<file path="src/rtl/tile_move_controller.sv">
// Game-play sequencer for the current-tile store: spawns tiles, applies legal
// player/gravity moves, detects landing and hands off to merge via a lock handshake.
package tile_move_pkg;
  typedef struct packed {
    logic [3:0] x;
    logic [4:0] y;
  } point_t;

  typedef enum logic [2:0] {
    TILE_I, TILE_O, TILE_T, TILE_S, TILE_Z, TILE_J, TILE_L
  } tile_type_e;

  typedef enum logic [2:0] {
    sSPAWN, sWAIT_SPAWN, sFETCH, sWAIT, sPLAY, sLOCK, sCLEAR, sOVER
  } state_e;
endpackage

module tile_move_controller
  import tile_move_pkg::*;
#(
  parameter logic [3:0] spawn_x_p = 4'd3,
  parameter logic [4:0] spawn_y_p = 5'd0
) (
  input  logic       clk_i,
  input  logic       reset_ni,
  input  logic       cmd_left_i,
  input  logic       cmd_right_i,
  input  logic       cmd_rotate_i,
  input  logic       cmd_down_i,
  input  logic       tick_i,
  input  logic       restart_i,
  input  logic       ready_i,
  input  point_t     pos_i,
  input  tile_type_e type_i,
  input  logic [1:0] angle_i,
  input  tile_type_e next_type_i,
  input  logic [1:0] next_angle_i,
  input  logic [3:0] move_avail_i,
  output tile_type_e tile_type_o,
  output logic [1:0] tile_angle_o,
  output logic       tile_type_v_o,
  output point_t     new_pos_o,
  output logic       pos_v_o,
  output logic       fetch_next_o,
  output logic       empty_o,
  output logic       lock_o,
  input  logic       lock_ack_i,
  output logic       game_over_o,
  output state_e     dbg_state_o
);

  // Pending-bit indices line up with the move_avail_i bit order.
  localparam int P_L   = 0;
  localparam int P_R   = 1;
  localparam int P_DN  = 2;
  localparam int P_ROT = 3;

  state_e     r_state;
  state_e     w_state_nxt;
  logic [3:0] r_pend;
  logic       r_topout;

  logic [3:0] w_set;
  logic [3:0] w_clr;
  logic [3:0] w_srv;
  logic       w_topout_ld;
  logic       w_topout_clr;
  tile_type_e w_tile_type;
  logic [1:0] w_tile_angle;
  logic       w_tile_type_v;
  point_t     w_new_pos;
  logic       w_pos_v;
  logic       w_fetch_next;
  logic       w_empty;
  logic       w_lock;
  logic       w_game_over;

  assign w_set = (r_state == sOVER) ? 4'b0000 :
                 {cmd_rotate_i, cmd_down_i | tick_i, cmd_right_i, cmd_left_i};

  // Handshake: a load strobe (tile_type_v_o / pos_v_o) is only issued while
  // ready_i is high; the store accepts it that cycle and drops ready_i the
  // next, so every strobe is exactly one cycle and is followed by a wait state.
  always_comb begin
    w_state_nxt   = r_state;
    w_clr         = 4'b0000;
    w_srv         = 4'b0000;
    w_topout_ld   = 1'b0;
    w_topout_clr  = 1'b0;
    w_tile_type   = TILE_I;
    w_tile_angle  = 2'd0;
    w_tile_type_v = 1'b0;
    w_new_pos     = '0;
    w_pos_v       = 1'b0;
    w_fetch_next  = 1'b0;
    w_empty       = 1'b0;
    w_lock        = 1'b0;
    w_game_over   = 1'b0;

    case (r_state)
      sSPAWN: begin
        if (ready_i) begin
          w_tile_type_v = 1'b1;
          w_tile_type   = next_type_i;
          w_tile_angle  = next_angle_i;
          w_pos_v       = 1'b1;
          w_new_pos.x   = spawn_x_p;
          w_new_pos.y   = spawn_y_p;
          w_state_nxt   = sWAIT_SPAWN;
        end
      end
      sWAIT_SPAWN: if (ready_i) w_state_nxt = sFETCH;
      sFETCH: begin
        w_fetch_next = 1'b1;
        w_state_nxt  = sWAIT;
      end
      sWAIT: if (ready_i) w_state_nxt = sPLAY;
      sPLAY: begin
        if (ready_i) begin
          w_new_pos = pos_i;
          if (r_pend[P_ROT]) begin
            w_srv[P_ROT] = 1'b1;
            w_clr[P_ROT] = 1'b1;
            if (move_avail_i[P_ROT]) begin
              w_tile_type_v = 1'b1;
              w_tile_type   = type_i;
              w_tile_angle  = angle_i + 2'd1;
              w_state_nxt   = sWAIT;
            end
          end else if (r_pend[P_L]) begin
            w_srv[P_L] = 1'b1;
            w_clr[P_L] = 1'b1;
            if (move_avail_i[P_L]) begin
              w_pos_v     = 1'b1;
              w_new_pos.x = pos_i.x - 4'd1;
              w_state_nxt = sWAIT;
            end
          end else if (r_pend[P_R]) begin
            w_srv[P_R] = 1'b1;
            w_clr[P_R] = 1'b1;
            if (move_avail_i[P_R]) begin
              w_pos_v     = 1'b1;
              w_new_pos.x = pos_i.x + 4'd1;
              w_state_nxt = sWAIT;
            end
          end else if (r_pend[P_DN]) begin
            w_srv[P_DN] = 1'b1;
            if (move_avail_i[P_DN]) begin
              w_clr[P_DN] = 1'b1;
              w_pos_v     = 1'b1;
              w_new_pos.y = pos_i.y + 5'd1;
              w_state_nxt = sWAIT;
            end else begin
              // Landed: the whole queue is stale once the tile is fixed.
              w_clr       = 4'b1111;
              w_topout_ld = 1'b1;
              w_state_nxt = sLOCK;
            end
          end
          if (!w_pos_v) w_new_pos = '0;
        end
      end
      sLOCK: begin
        w_lock = 1'b1;
        if (lock_ack_i) w_state_nxt = sCLEAR;
      end
      sCLEAR: begin
        w_empty     = 1'b1;
        w_state_nxt = r_topout ? sOVER : sSPAWN;
      end
      sOVER: begin
        w_game_over = 1'b1;
        if (restart_i) begin
          w_empty      = 1'b1;
          w_topout_clr = 1'b1;
          w_state_nxt  = sSPAWN;
        end
      end
      default: w_state_nxt = sSPAWN;
    endcase
  end

  always_ff @(posedge clk_i or negedge reset_ni) begin
    if (!reset_ni) begin
      r_state  <= sSPAWN;
      r_pend   <= 4'b0000;
      r_topout <= 1'b0;
    end else begin
      r_state <= w_state_nxt;
      // A new pulse survives a same-cycle clear unless it hits the served bit.
      r_pend  <= (r_pend & ~w_clr) | (w_set & ~w_srv);
      if (w_topout_ld)       r_topout <= (pos_i.y == spawn_y_p);
      else if (w_topout_clr) r_topout <= 1'b0;
    end
  end

  // Outputs are decoded from state; holding them low during reset keeps
  // sSPAWN from strobing while the store is itself still in reset.
  assign tile_type_o   = reset_ni ? w_tile_type : TILE_I;
  assign tile_angle_o  = reset_ni ? w_tile_angle : 2'd0;
  assign tile_type_v_o = reset_ni & w_tile_type_v;
  assign new_pos_o     = reset_ni ? w_new_pos : '0;
  assign pos_v_o       = reset_ni & w_pos_v;
  assign fetch_next_o  = reset_ni & w_fetch_next;
  assign empty_o       = reset_ni & w_empty;
  assign lock_o        = reset_ni & w_lock;
  assign game_over_o   = reset_ni & w_game_over;
  assign dbg_state_o   = r_state;

endmodule

</file>
<file path="config.mk">
export PLATFORM = asap7
export DESIGN_NAME = tile_move_controller
export DESIGN_NICKNAME = d
export VERILOG_FILES = /design/src/rtl/tile_move_controller.sv
export SDC_FILE = /design/constraint.sdc
export NUM_CORES = 1
export LEC_CHECK = 0
export ABC_AREA = 1
export BUFFER_PORTS_ARGS = -buffer_cell BUFx2_ASAP7_75t_R
export CELL_PAD_IN_SITES_DETAIL_PLACEMENT = 1
export CELL_PAD_IN_SITES_GLOBAL_PLACEMENT = 1
export CORE_MARGIN = 1.5
export CORE_UTILIZATION = 33
export CORNER = TC
export CTS_CLUSTER_DIAMETER = 8
export DETAILED_ROUTE_END_ITERATION = 10
export PLACE_DENSITY_LB_ADDON = 0.08
export SLEW_MARGIN = 20
export SYNTH_ARGS = -nofsm -noshare
export SYNTH_HDL_FRONTEND = slang
export SYNTH_SLANG_ARGS = --single-unit
</file>
<file path="constraint.sdc">
# times in ps, capacitances in fF
create_clock -name clk_i -period 243 [get_ports clk_i]
set_input_delay 12.15 -clock clk_i [delete_from_list [all_inputs] [get_ports clk_i]]
set_output_delay 12.15 -clock clk_i [all_outputs]
set_load 5 [all_outputs]
</file>
==> results.py, run 1 <==
metrics = {
    "run_status": {
        "status": "finished, violations left",
        "violations": "setup timing",
    },
    "cts": {
        "cts_tree": "done",
        "cts_buffers": 3,
        "htreeDepth": 1,
        "clkTransAtPathRegs_ps": 18,
        "clk_latency_ps": 39,
        "cts_root_buffer": "BUFx2",
        "clock_path_buffers": 2,
        "cts_sinks": 8,
    },
    "synthesis": {
        "yosysTopAreaCellShare": 0.171,
        "yosysWarnings": 1,
        "avgSynthCellArea_um2": 0.110,
        "synth_top_area_cell": "DFFASRHQNx1",
        "synth_xor_area_frac": 0.0453,
        "netlist_area_um2": 17.7,
        "netlist_instances": 161,
        "synth-compound-area-share": 0.286,
        "synth_comb_area_leader": "simple AND/OR/NAND/NOR gates",
        "yosys-top-cells-area": "DFFASRHQNx1 17%, NOR2x1 7.9%, AO21x1 6.9%",
        "ys_types": 37,
        "ys_seq_area_frac": 0.171,
        "ys_ff_latch": 8,
        "synthAdderAreaFrac": 0,
        "yosys.area_share.simple": 0.375,
    },
    "finish": {
        "ff_latch_area_um2": 3.03,
        "final_cell_mix": "42 x BUFx3, 41 x BUFx2, 22 x INVx1",
        "fin_nets": 295,
        "final_cells": 312,
        "area_growth_pct": 59.9,
        "multi_input_area_um2": 13.2,
        "design_area_um2": 28.3,
        "layout_commonest_cell": "BUFx3",
        "diodes": 0,
        "drive_gt1_frac": 0.554,
        "num-fill-cells": 427,
    },
    "place": {
        "numPortBuffers": 55,
        "dp_hpwl_um": 457,
        "pre_cts_slack_ps": -16.7,
        "place_area_um2": 25.0,
        "place_congestion": 0.529,
        "placed_cells": 291,
    },
    "setup_path": {
        "crit_chain": "BUFx3 -> INVx4 -> AO21x2 -> AO21x2 -> NOR2x2 -> NOR2x2 -> AOI21x1 -> BUFx3",
        "arrival_ps": 278,
        "crit_fanout": 7,
        "cp_slowest_stage_delay_ps": 60,
        "crit_buf_inv": 3,
        "critPathTopFamily": "compound AO/OA/AOI/OAI gates",
        "worstSetupStartpointType": "flip-flop",
        "crit_type": "reg -> out",
        "crit_path_top_delay_cell": "DFFASRHQNx1",
        "critPathRequiredTime_ps": 231,
        "endpoint_kind": "output port",
    },
    "global_routing": {
        "grt_usage": 0.0640,
        "grt_pass1_vias": 1877,
        "grt-ovfl-total": 0,
        "grt_first_pass_wirelength_um": 916,
        "grt_max_degree": 19,
    },
    "flow_run": {
        "drv_cap": 0,
    },
    "timing": {
        "relSlewSlack": 0.841,
        "worstMarginPinSlew_ps": 50.9,
        "setup_violations": 20,
        "slew_violations": 0,
        "fin_ws_ps": -47.6,
        "final_hold_viol_count": 0,
        "fmax_mhz": 3440,
        "fin_crit_ps": 291,
        "final.period_utilization": 1.20,
        "rsz0062_at_grt": "true",
        "fin_skew_ps": 3.39,
    },
    "die": {
        "rows": 26,
        "core_um2": 51.2,
        "die_x_um": 10.3,
        "dieArea_um2": 107,
        "die_height_um": 10.3,
        "start_util": 0.346,
        "boundaryPins": 56,
    },
    "routing": {
        "num_vias": 1813,
        "drtIter0Drc": 19,
        "wl_per_cell_um": 1.76,
        "via_per_inst": 5.81,
        "wl_um": 548,
        "drc": 0,
        "ant_nets": 0,
        "firstDrtPassIters": 2,
    },
    "pwr": {
        "p_total_w": 0.000462,
        "p_per_area_mw_per_mm2": 16300,
        "irDropWorstVdd_mv": 2.34,
        "leakagePower_nw": 28.4,
    },
    "worst_hold_path": {
        "min_path_type": "in -> async",
    },
}
==> worst register-to-register path, stage by stage, from the launching register on <==
cell         delay [ps]
DFFASRHQNx1          60
BUFx3                26
INVx4                 8
BUFx3                26
NAND2x2              21
BUFx3                21
OAI21x1              11
AOI21x1              16
BUFx3                24
NOR2x1               14
OAI21x1              10
==> power breakdown <==
part | switching (W) | internal (W) | total (W)
sequential | 0.0000104 | 0.0000580 | 0.0000684
clock | 0.0000137 | 0.0000126 | 0.0000264
combinational | 0.000195 | 0.000172 | 0.000367
==> layout make-up <==
| cell class | instances | share of cell area |
|---|---|---|
| Tie cell | 8 | 0.0124 |
| Timing Repair Buffer | 94 | 0.297 |
| Tap cell | 52 | 0.0535 |
| Clock buffer | 3 | 0.00772 |
| Inverter | 30 | 0.0556 |
| Multi-Input combinational cell | 117 | 0.466 |
| Sequential cell | 8 | 0.107 |
==> state kept, by name (all words and copies together) (netlist names) <==
register / count
r_pend: 4
dbg_state_o: 3
r_topout: 1
==> final timing paths <==
kind | from | to | slack [ps] | cells past startpoint
worst max-delay path | r_pend[3]$_DFF_PN0_ | new_pos_o[6] | -48 | 8
worst min-delay path | reset_ni | r_pend[2]$_DFF_PN0_ | 4 | 3
worst max register to register | r_pend[3]$_DFF_PN0_ | dbg_state_o[2]$_DFFE_PN0P_ | -13 | 10
worst min register to register | r_topout$_DFFE_PN0P_ | r_topout$_DFFE_PN0P_ | 85 | 3
max in group asynchronous | reset_ni | dbg_state_o[1]$_DFFE_PN0P_ | 220 | 3
min in group clk_i | cmd_rotate_i | r_pend[3]$_DFF_PN0_ | 8 | 3
==> cell usage after synthesis, drive strengths merged <==
master,count
AND2,4
AND3,9
AND4,2
AND5,1
AO21,16
AO32,5
AOI21,7
AOI22,1
BUF,5
DFFASRHQN,8
INV,30
NAND2,14
NAND3,5
NOR2,19
NOR3,3
OA21,5
OA211,2
OAI21,9
OAI22,2
OR2,1
OR3,4
OR4,3
TIEHI,1
XNOR2,1
XOR2,4
==> logic make-up after synthesis <==
family | Yosys count
xor+xnor | 5
buf+inv | 35
compound gates | 47
flops | 8
simple gates | 65
other cells | 1
==> through the flow <==
step	setup TNS, ps	util	hold WS [ps]
floorplan	-24.4	-	-9.01
global placement	-105	0.488	34.0
detailed placement	-149	0.488	34.4
CTS	-574	0.548	4.77
global route	-793	0.554	3.99
finish	-595	0.554	3.60
==> routing by layer <==
layer / global-route usage / routed length (µm)
M2: 0.135 / 222
M3: 0.131 / 259
M4: 0.0257 / 46
M5: 0.0173 / 20
M6: 0 / 0
M7: 0 / 0
==> timing repair <==
action                                  4_1_cts  5_1_grt
setup buffers                                15        2
hold endpoints to repair                      9        0
gates resized for setup                      47        7
cloned                                        0        0
pin swaps                                    17        7
hold buffers                                  2        0
endpoints found under the setup margin       21       23
Power figures use the tool's default switching activity.
==> run 2: changes to the inputs <==
- REMOVE_ABC_BUFFERS: unset -> 1
==> run 2 against run 1 <==
The run still ends with setup timing unresolved. Maximum frequency rose by 0.36%. Wire length grew 0.18%. Via count shrank 0.94%. Clock power up 2%. Worst setup slack better by 1.0 ps. Power is 1.1% lower. Critical path depth down 1. Worst hold slack better by 0.54 ps. Non-clock buffer count increased by 2. Combinational power is 2% lower. Largest cell class unchanged.
==> results.py, run 2 (synthesis gave the netlist of run 1 again) <==
metrics = {
    "setup_path": {
        "crit_fanout": 7,
        "critPathRequiredTime_ps": 231,
        "crit_type": "reg -> out",
        "worstSetupStartpointType": "flip-flop",
        "endpoint_kind": "output port",
        "arrival_ps": 277,
    },
    "die": {
        "dieArea_um2": 107,
        "die_x_um": 10.3,
        "rows": 26,
        "start_util": 0.346,
        "core_um2": 51.2,
        "die_height_um": 10.3,
        "boundaryPins": 56,
    },
    "timing": {
        "fin_ws_ps": -46.5,
        "setup_violations": 21,
        "timing.setup.tns_ps": -596,
        "worstMarginPinSlew_ps": 56.5,
        "slew_violations": 0,
        "final.period_utilization": 1.19,
        "fmax_mhz": 3450,
        "rsz0062_at_grt": "true",
        "final_hold_viol_count": 0,
        "fin_crit_ps": 290,
        "fin_skew_ps": 2.32,
        "relSlewSlack": 0.823,
    },
    "finish": {
        "ff_latch_area_um2": 3.03,
        "largest_reg_flops": 4,
        "layout_commonest_cell": "BUFx3",
        "design_area_um2": 28.1,
        "num-fill-cells": 440,
        "area_growth_pct": 58.8,
        "final_cell_mix": "46 x BUFx3, 42 x BUFx2, 20 x INVx1",
        "drive_gt1_frac": 0.538,
        "largest_register": "r_pend",
        "fin_nets": 297,
        "diodes": 0,
        "multi_input_area_um2": 13.0,
    },
    "global_routing": {
        "grt_first_pass_wirelength_um": 897,
        "grt_pass1_vias": 1903,
        "grt_usage": 0.0639,
        "grt_max_degree": 19,
        "grt-ovfl-total": 0,
    },
    "cts": {
        "clock_path_buffers": 2,
        "cts_root_buffer": "BUFx2",
        "cts_tree": "done",
        "clkTransAtPathRegs_ps": 17,
        "cts_sinks": 8,
        "cts_buffers": 3,
        "clk_latency_ps": 39,
        "htreeDepth": 1,
    },
    "place": {
        "place_congestion": 0.561,
        "place_area_um2": 24.8,
        "pre_cts_slack_ps": -18.5,
        "dp_hpwl_um": 452,
        "numPortBuffers": 55,
    },
    "routing": {
        "wl_per_cell_um": 1.75,
        "drtIter0Drc": 27,
        "ant_nets": 0,
        "firstDrtPassIters": 3,
        "num_vias": 1796,
        "wl_um": 549,
        "drc": 0,
        "via_per_inst": 5.72,
    },
    "pwr": {
        "leakagePower_nw": 28.1,
        "seqPwrFrac": 0.151,
        "irDropWorstVdd_mv": 2.63,
        "p_per_area_mw_per_mm2": 16200,
        "comb_power_share": 0.790,
        "clockPowerShare": 0.059,
        "p_sw_frac": 0.472,
        "internal-power_w": 0.000241,
        "power_switching_w": 0.000215,
    },
    "run_status": {
        "violations": "setup timing",
        "status": "finished, violations left",
    },
    "worst_hold_path": {
        "min_path_type": "in -> async",
    },
    "flow_run": {
        "drv_cap": 0,
    },
}
-- run 2: cell types whose count changed in the layout (fill, tap and decap cells not counted), sizes merged --
cell / before / now
BUF: 97 / 99
-- run 2: cell type report --
class	instances	area share
Timing Repair Buffer	96	0.300
Inverter	30	0.0570
Sequential cell	8	0.108
Tap cell	52	0.0539
Clock buffer	3	0.00777
Tie cell	8	0.0124
Multi-Input combinational cell	117	0.461
-- run 2: power by group through the flow --
| stage | combinational, W | sequential (W) | clock [W] |
|---|---|---|---|
| floorplan | 0.000185 | 0.0000893 | 0 |
| global placement | 0.000287 | 0.0000735 | 0 |
| detailed placement | 0.000290 | 0.0000740 | 0 |
| CTS | 0.000349 | 0.0000686 | 0.0000277 |
| global route | 0.000374 | 0.0000698 | 0.0000287 |
| finish | 0.000361 | 0.0000689 | 0.0000268 |
-- run 2: critical path: stages, from the launching register on --
cell and delay, ps:
DFFASRHQNx1 77, INVx4 11, AO21x2 27, AO21x2 29, NOR2x2 26, NOR2x2 25
AOI21x1 16, BUFx3 25
-- run 2: final timing paths --
path / slack, ps / start / to / depth (start not counted)
setup / recovery: -47 / r_pend[3]$_DFF_PN0_ / new_pos_o[5] / 7
hold / removal: 4 / reset_ni / dbg_state_o[0]$_DFFE_PN0P_ / 3
setup reg to reg: -2 / r_pend[3]$_DFF_PN0_ / dbg_state_o[0]$_DFFE_PN0P_ / 8
hold reg to reg: 86 / r_topout$_DFFE_PN0P_ / r_topout$_DFFE_PN0P_ / 3
max in group asynchronous: 219 / reset_ni / r_pend[1]$_DFF_PN0_ / 3
min in group clk_i: 9 / cmd_rotate_i / r_pend[3]$_DFF_PN0_ / 3
-- run 2: timing repair --
| item | in CTS | in global routing |
|---|---|---|
| pin swaps | 22 | 10 |
| endpoints found under the hold margin | 9 | 0 |
| resized for setup | 39 | 9 |
| endpoints found under the setup margin | 21 | 26 |
| hold buffers | 2 | 0 |
| setup buffers | 18 | 6 |
-- run 2: routing by layer --
| layer | GRT usage | wire, µm | vias to the layer above |
|---|---|---|---|
| M1 | - | - | 737 |
| M2 | 0.118 | 195 | 933 |
| M3 | 0.140 | 290 | 89 |
| M4 | 0.0223 | 29 | 37 |
| M5 | 0.0273 | 33 | 0 |
| M6 | 0 | 0 | 0 |
| M7 | 0 | 0 | - |
-- run 2: stage by stage --
step                hold slack (ps)  power, W   util  std cells
floorplan                     -9.01  0.000275      -        163
global placement               32.4  0.000360  0.485        290
detailed placement             32.4  0.000364  0.485        290
global route                   3.60  0.000472  0.550        314
CTS                            3.30  0.000445  0.539        311
finish                         4.14  0.000456  0.550        314
==> run 3: changes to the inputs <==
- GPL_TIMING_DRIVEN: unset -> 0
==> run 3 against run 2 <==
The run still ends with setup timing unresolved. Flip-flop and latch count unchanged. Non-clock buffer count is 2 lower. Cell count shrank 0.64%. Core utilization up 0.85 points.
==> results.py, run 3 (synthesis gave the netlist of run 1 again) <==
metrics = {
    "die": {
        "boundaryPins": 56,
        "die_height_um": 10.3,
        "rows": 26,
        "core_um2": 51.2,
        "die_x_um": 10.3,
        "start_util": 0.346,
        "dieArea_um2": 107,
    },
    "timing": {
        "hold_ws_ps": 6.54,
        "fin_skew_ps": 2.64,
        "setup_violations": 20,
        "relSlewSlack": 0.839,
        "final_hold_viol_count": 0,
        "slew_violations": 0,
        "final.period_utilization": 1.20,
        "fin_crit_ps": 293,
        "rsz0062_at_grt": "true",
        "worstMarginPinSlew_ps": 51.6,
        "fin_ws_ps": -49.6,
        "fmax_mhz": 3420,
    },
    "finish": {
        "layout_commonest_cell": "BUFx2",
        "fin_nets": 295,
        "diodes": 0,
        "largest_reg_flops": 4,
        "drive_gt1_frac": 0.546,
        "final_cell_mix": "40 x BUFx2, 39 x BUFx3, 20 x INVx1",
        "design_area_um2": 28.6,
        "largest_register": "r_pend",
        "area_growth_pct": 61.3,
    },
    "place": {
        "numPortBuffers": 55,
        "place_area_um2": 22.9,
        "dp_hpwl_um": 429,
        "place_congestion": 0.526,
    },
    "cts": {
        "clkTransAtPathRegs_ps": 18,
        "cts_tree": "done",
        "htreeDepth": 1,
        "clk_latency_ps": 39,
        "clock_path_buffers": 2,
        "cts_root_buffer": "BUFx2",
        "cts_sinks": 8,
        "cts_buffers": 3,
    },
    "setup_path": {
        "crit_path_start": "r_pend[3]$_DFF_PN0_",
        "crit_chain": "BUFx6f -> INVx6 -> AO21x2 -> AO21x2 -> NOR2x2 -> NOR2x2 -> AOI21x1 -> BUFx3",
        "cp_slowest_stage_delay_ps": 60,
        "endpoint_kind": "output port",
        "worstSetupStartpointType": "flip-flop",
        "r2r_start": "dbg_state_o[2]$_DFFE_PN0P_",
        "critPathRequiredTime_ps": 231,
        "crit_type": "reg -> out",
        "arrival_ps": 280,
        "crit_fanout": 7,
        "crit_path_top_delay_cell": "DFFASRHQNx1",
    },
    "run_status": {
        "status": "finished, violations left",
        "violations": "setup timing",
    },
    "routing": {
        "firstDrtPassIters": 4,
        "wl_m4_um": 41,
        "wl_um": 588,
        "drc": 0,
        "wl_per_cell_um": 1.88,
        "via_per_inst": 5.93,
        "ant_nets": 0,
        "wirelength_m2_um": 201,
        "routed-wl-m3_um": 309,
        "num_vias": 1851,
        "drtIter0Drc": 23,
    },
    "global_routing": {
        "grt_first_pass_wirelength_um": 886,
        "grt-ovfl-total": 0,
        "grt_max_degree": 13,
        "grt_usage": 0.0640,
        "grt_pass1_vias": 1859,
    },
    "flow_run": {
        "drv_cap": 0,
    },
    "pwr": {
        "p_per_area_mw_per_mm2": 16800,
        "irDropWorstVdd_mv": 3.08,
        "leakagePower_nw": 29.2,
    },
    "worst_hold_path": {
        "min_path_type": "in -> async",
    },
}
## run 3: cell types whose count changed in the layout (fill, tap and decap cells not counted), sizes merged
cell / previous run / this run
BUF: 99 / 97
## run 3: stage by stage
stage          std cells  worst slack (ps)  power (W)  TNS (ps)  utilization
6_report             312             -49.6   0.000479      -666        0.558
5_1_grt              312             -59.5   0.000494      -830        0.558
4_1_cts              302             -54.1   0.000434      -688        0.527
3_5_place_dp         270             -60.3   0.000324     -1046        0.448
3_3_place_gp         270             -60.0   0.000322     -1023        0.448
2_1_floorplan        163             -22.7   0.000275      -349            -
## run 3: report_power, final
part	switching, W	internal [W]
clock	0.0000144	0.0000127
sequential	0.00000987	0.0000580
combinational	0.000203	0.000181
total	0.000227	0.000252
## run 3: path summary, 6_finish.rpt
check                                                   to  slack, ps  cells after the start
worst max-delay path                          new_pos_o[5]        -50                      8
worst min-delay path            dbg_state_o[2]$_DFFE_PN0P_          7                      2
worst max register to register  dbg_state_o[0]$_DFFE_PN0P_         -8                      7
worst min register to register        r_topout$_DFFE_PN0P_         86                      3
max in group asynchronous              r_pend[2]$_DFF_PN0_        216                      2
min in group clk_i                     r_pend[3]$_DFF_PN0_          7                      3
## run 3: repair_timing
item                                    in CTS  in global routing
pin swaps                                   21                 21
gates resized for setup                     42                 19
hold buffers                                 2                  0
endpoints found under the setup margin      27                 24
setup buffers                               27                 12
hold endpoints to repair                     9                  0
## run 3: layer usage
metal | GRT usage | part of all wire | up-vias
M1 | - | - | 733
M2 | 0.115 | 0.34 | 984
M3 | 0.142 | 0.53 | 94
M4 | 0.0253 | 0.070 | 40
M5 | 0.0246 | 0.060 | 0
M6 | 0 | 0 | 0
M7 | 0 | 0 | -
## run 3: final cells by class
type	count	area [µm²]
multi-input cells	117	13.2
well taps	52	1.52
inverters	30	1.63
repair buffers	94	8.68
flip-flops and latches	8	3.03
clock buffers	3	0.219
fillers	418	22.6
tie cells	8	0.350
## run 3: critical path: cells and delay by family (launching register included)
family	cells	cell delay, ps
compound gates	3	71
buf+inv	3	56
flops	1	60
simple gates	2	51
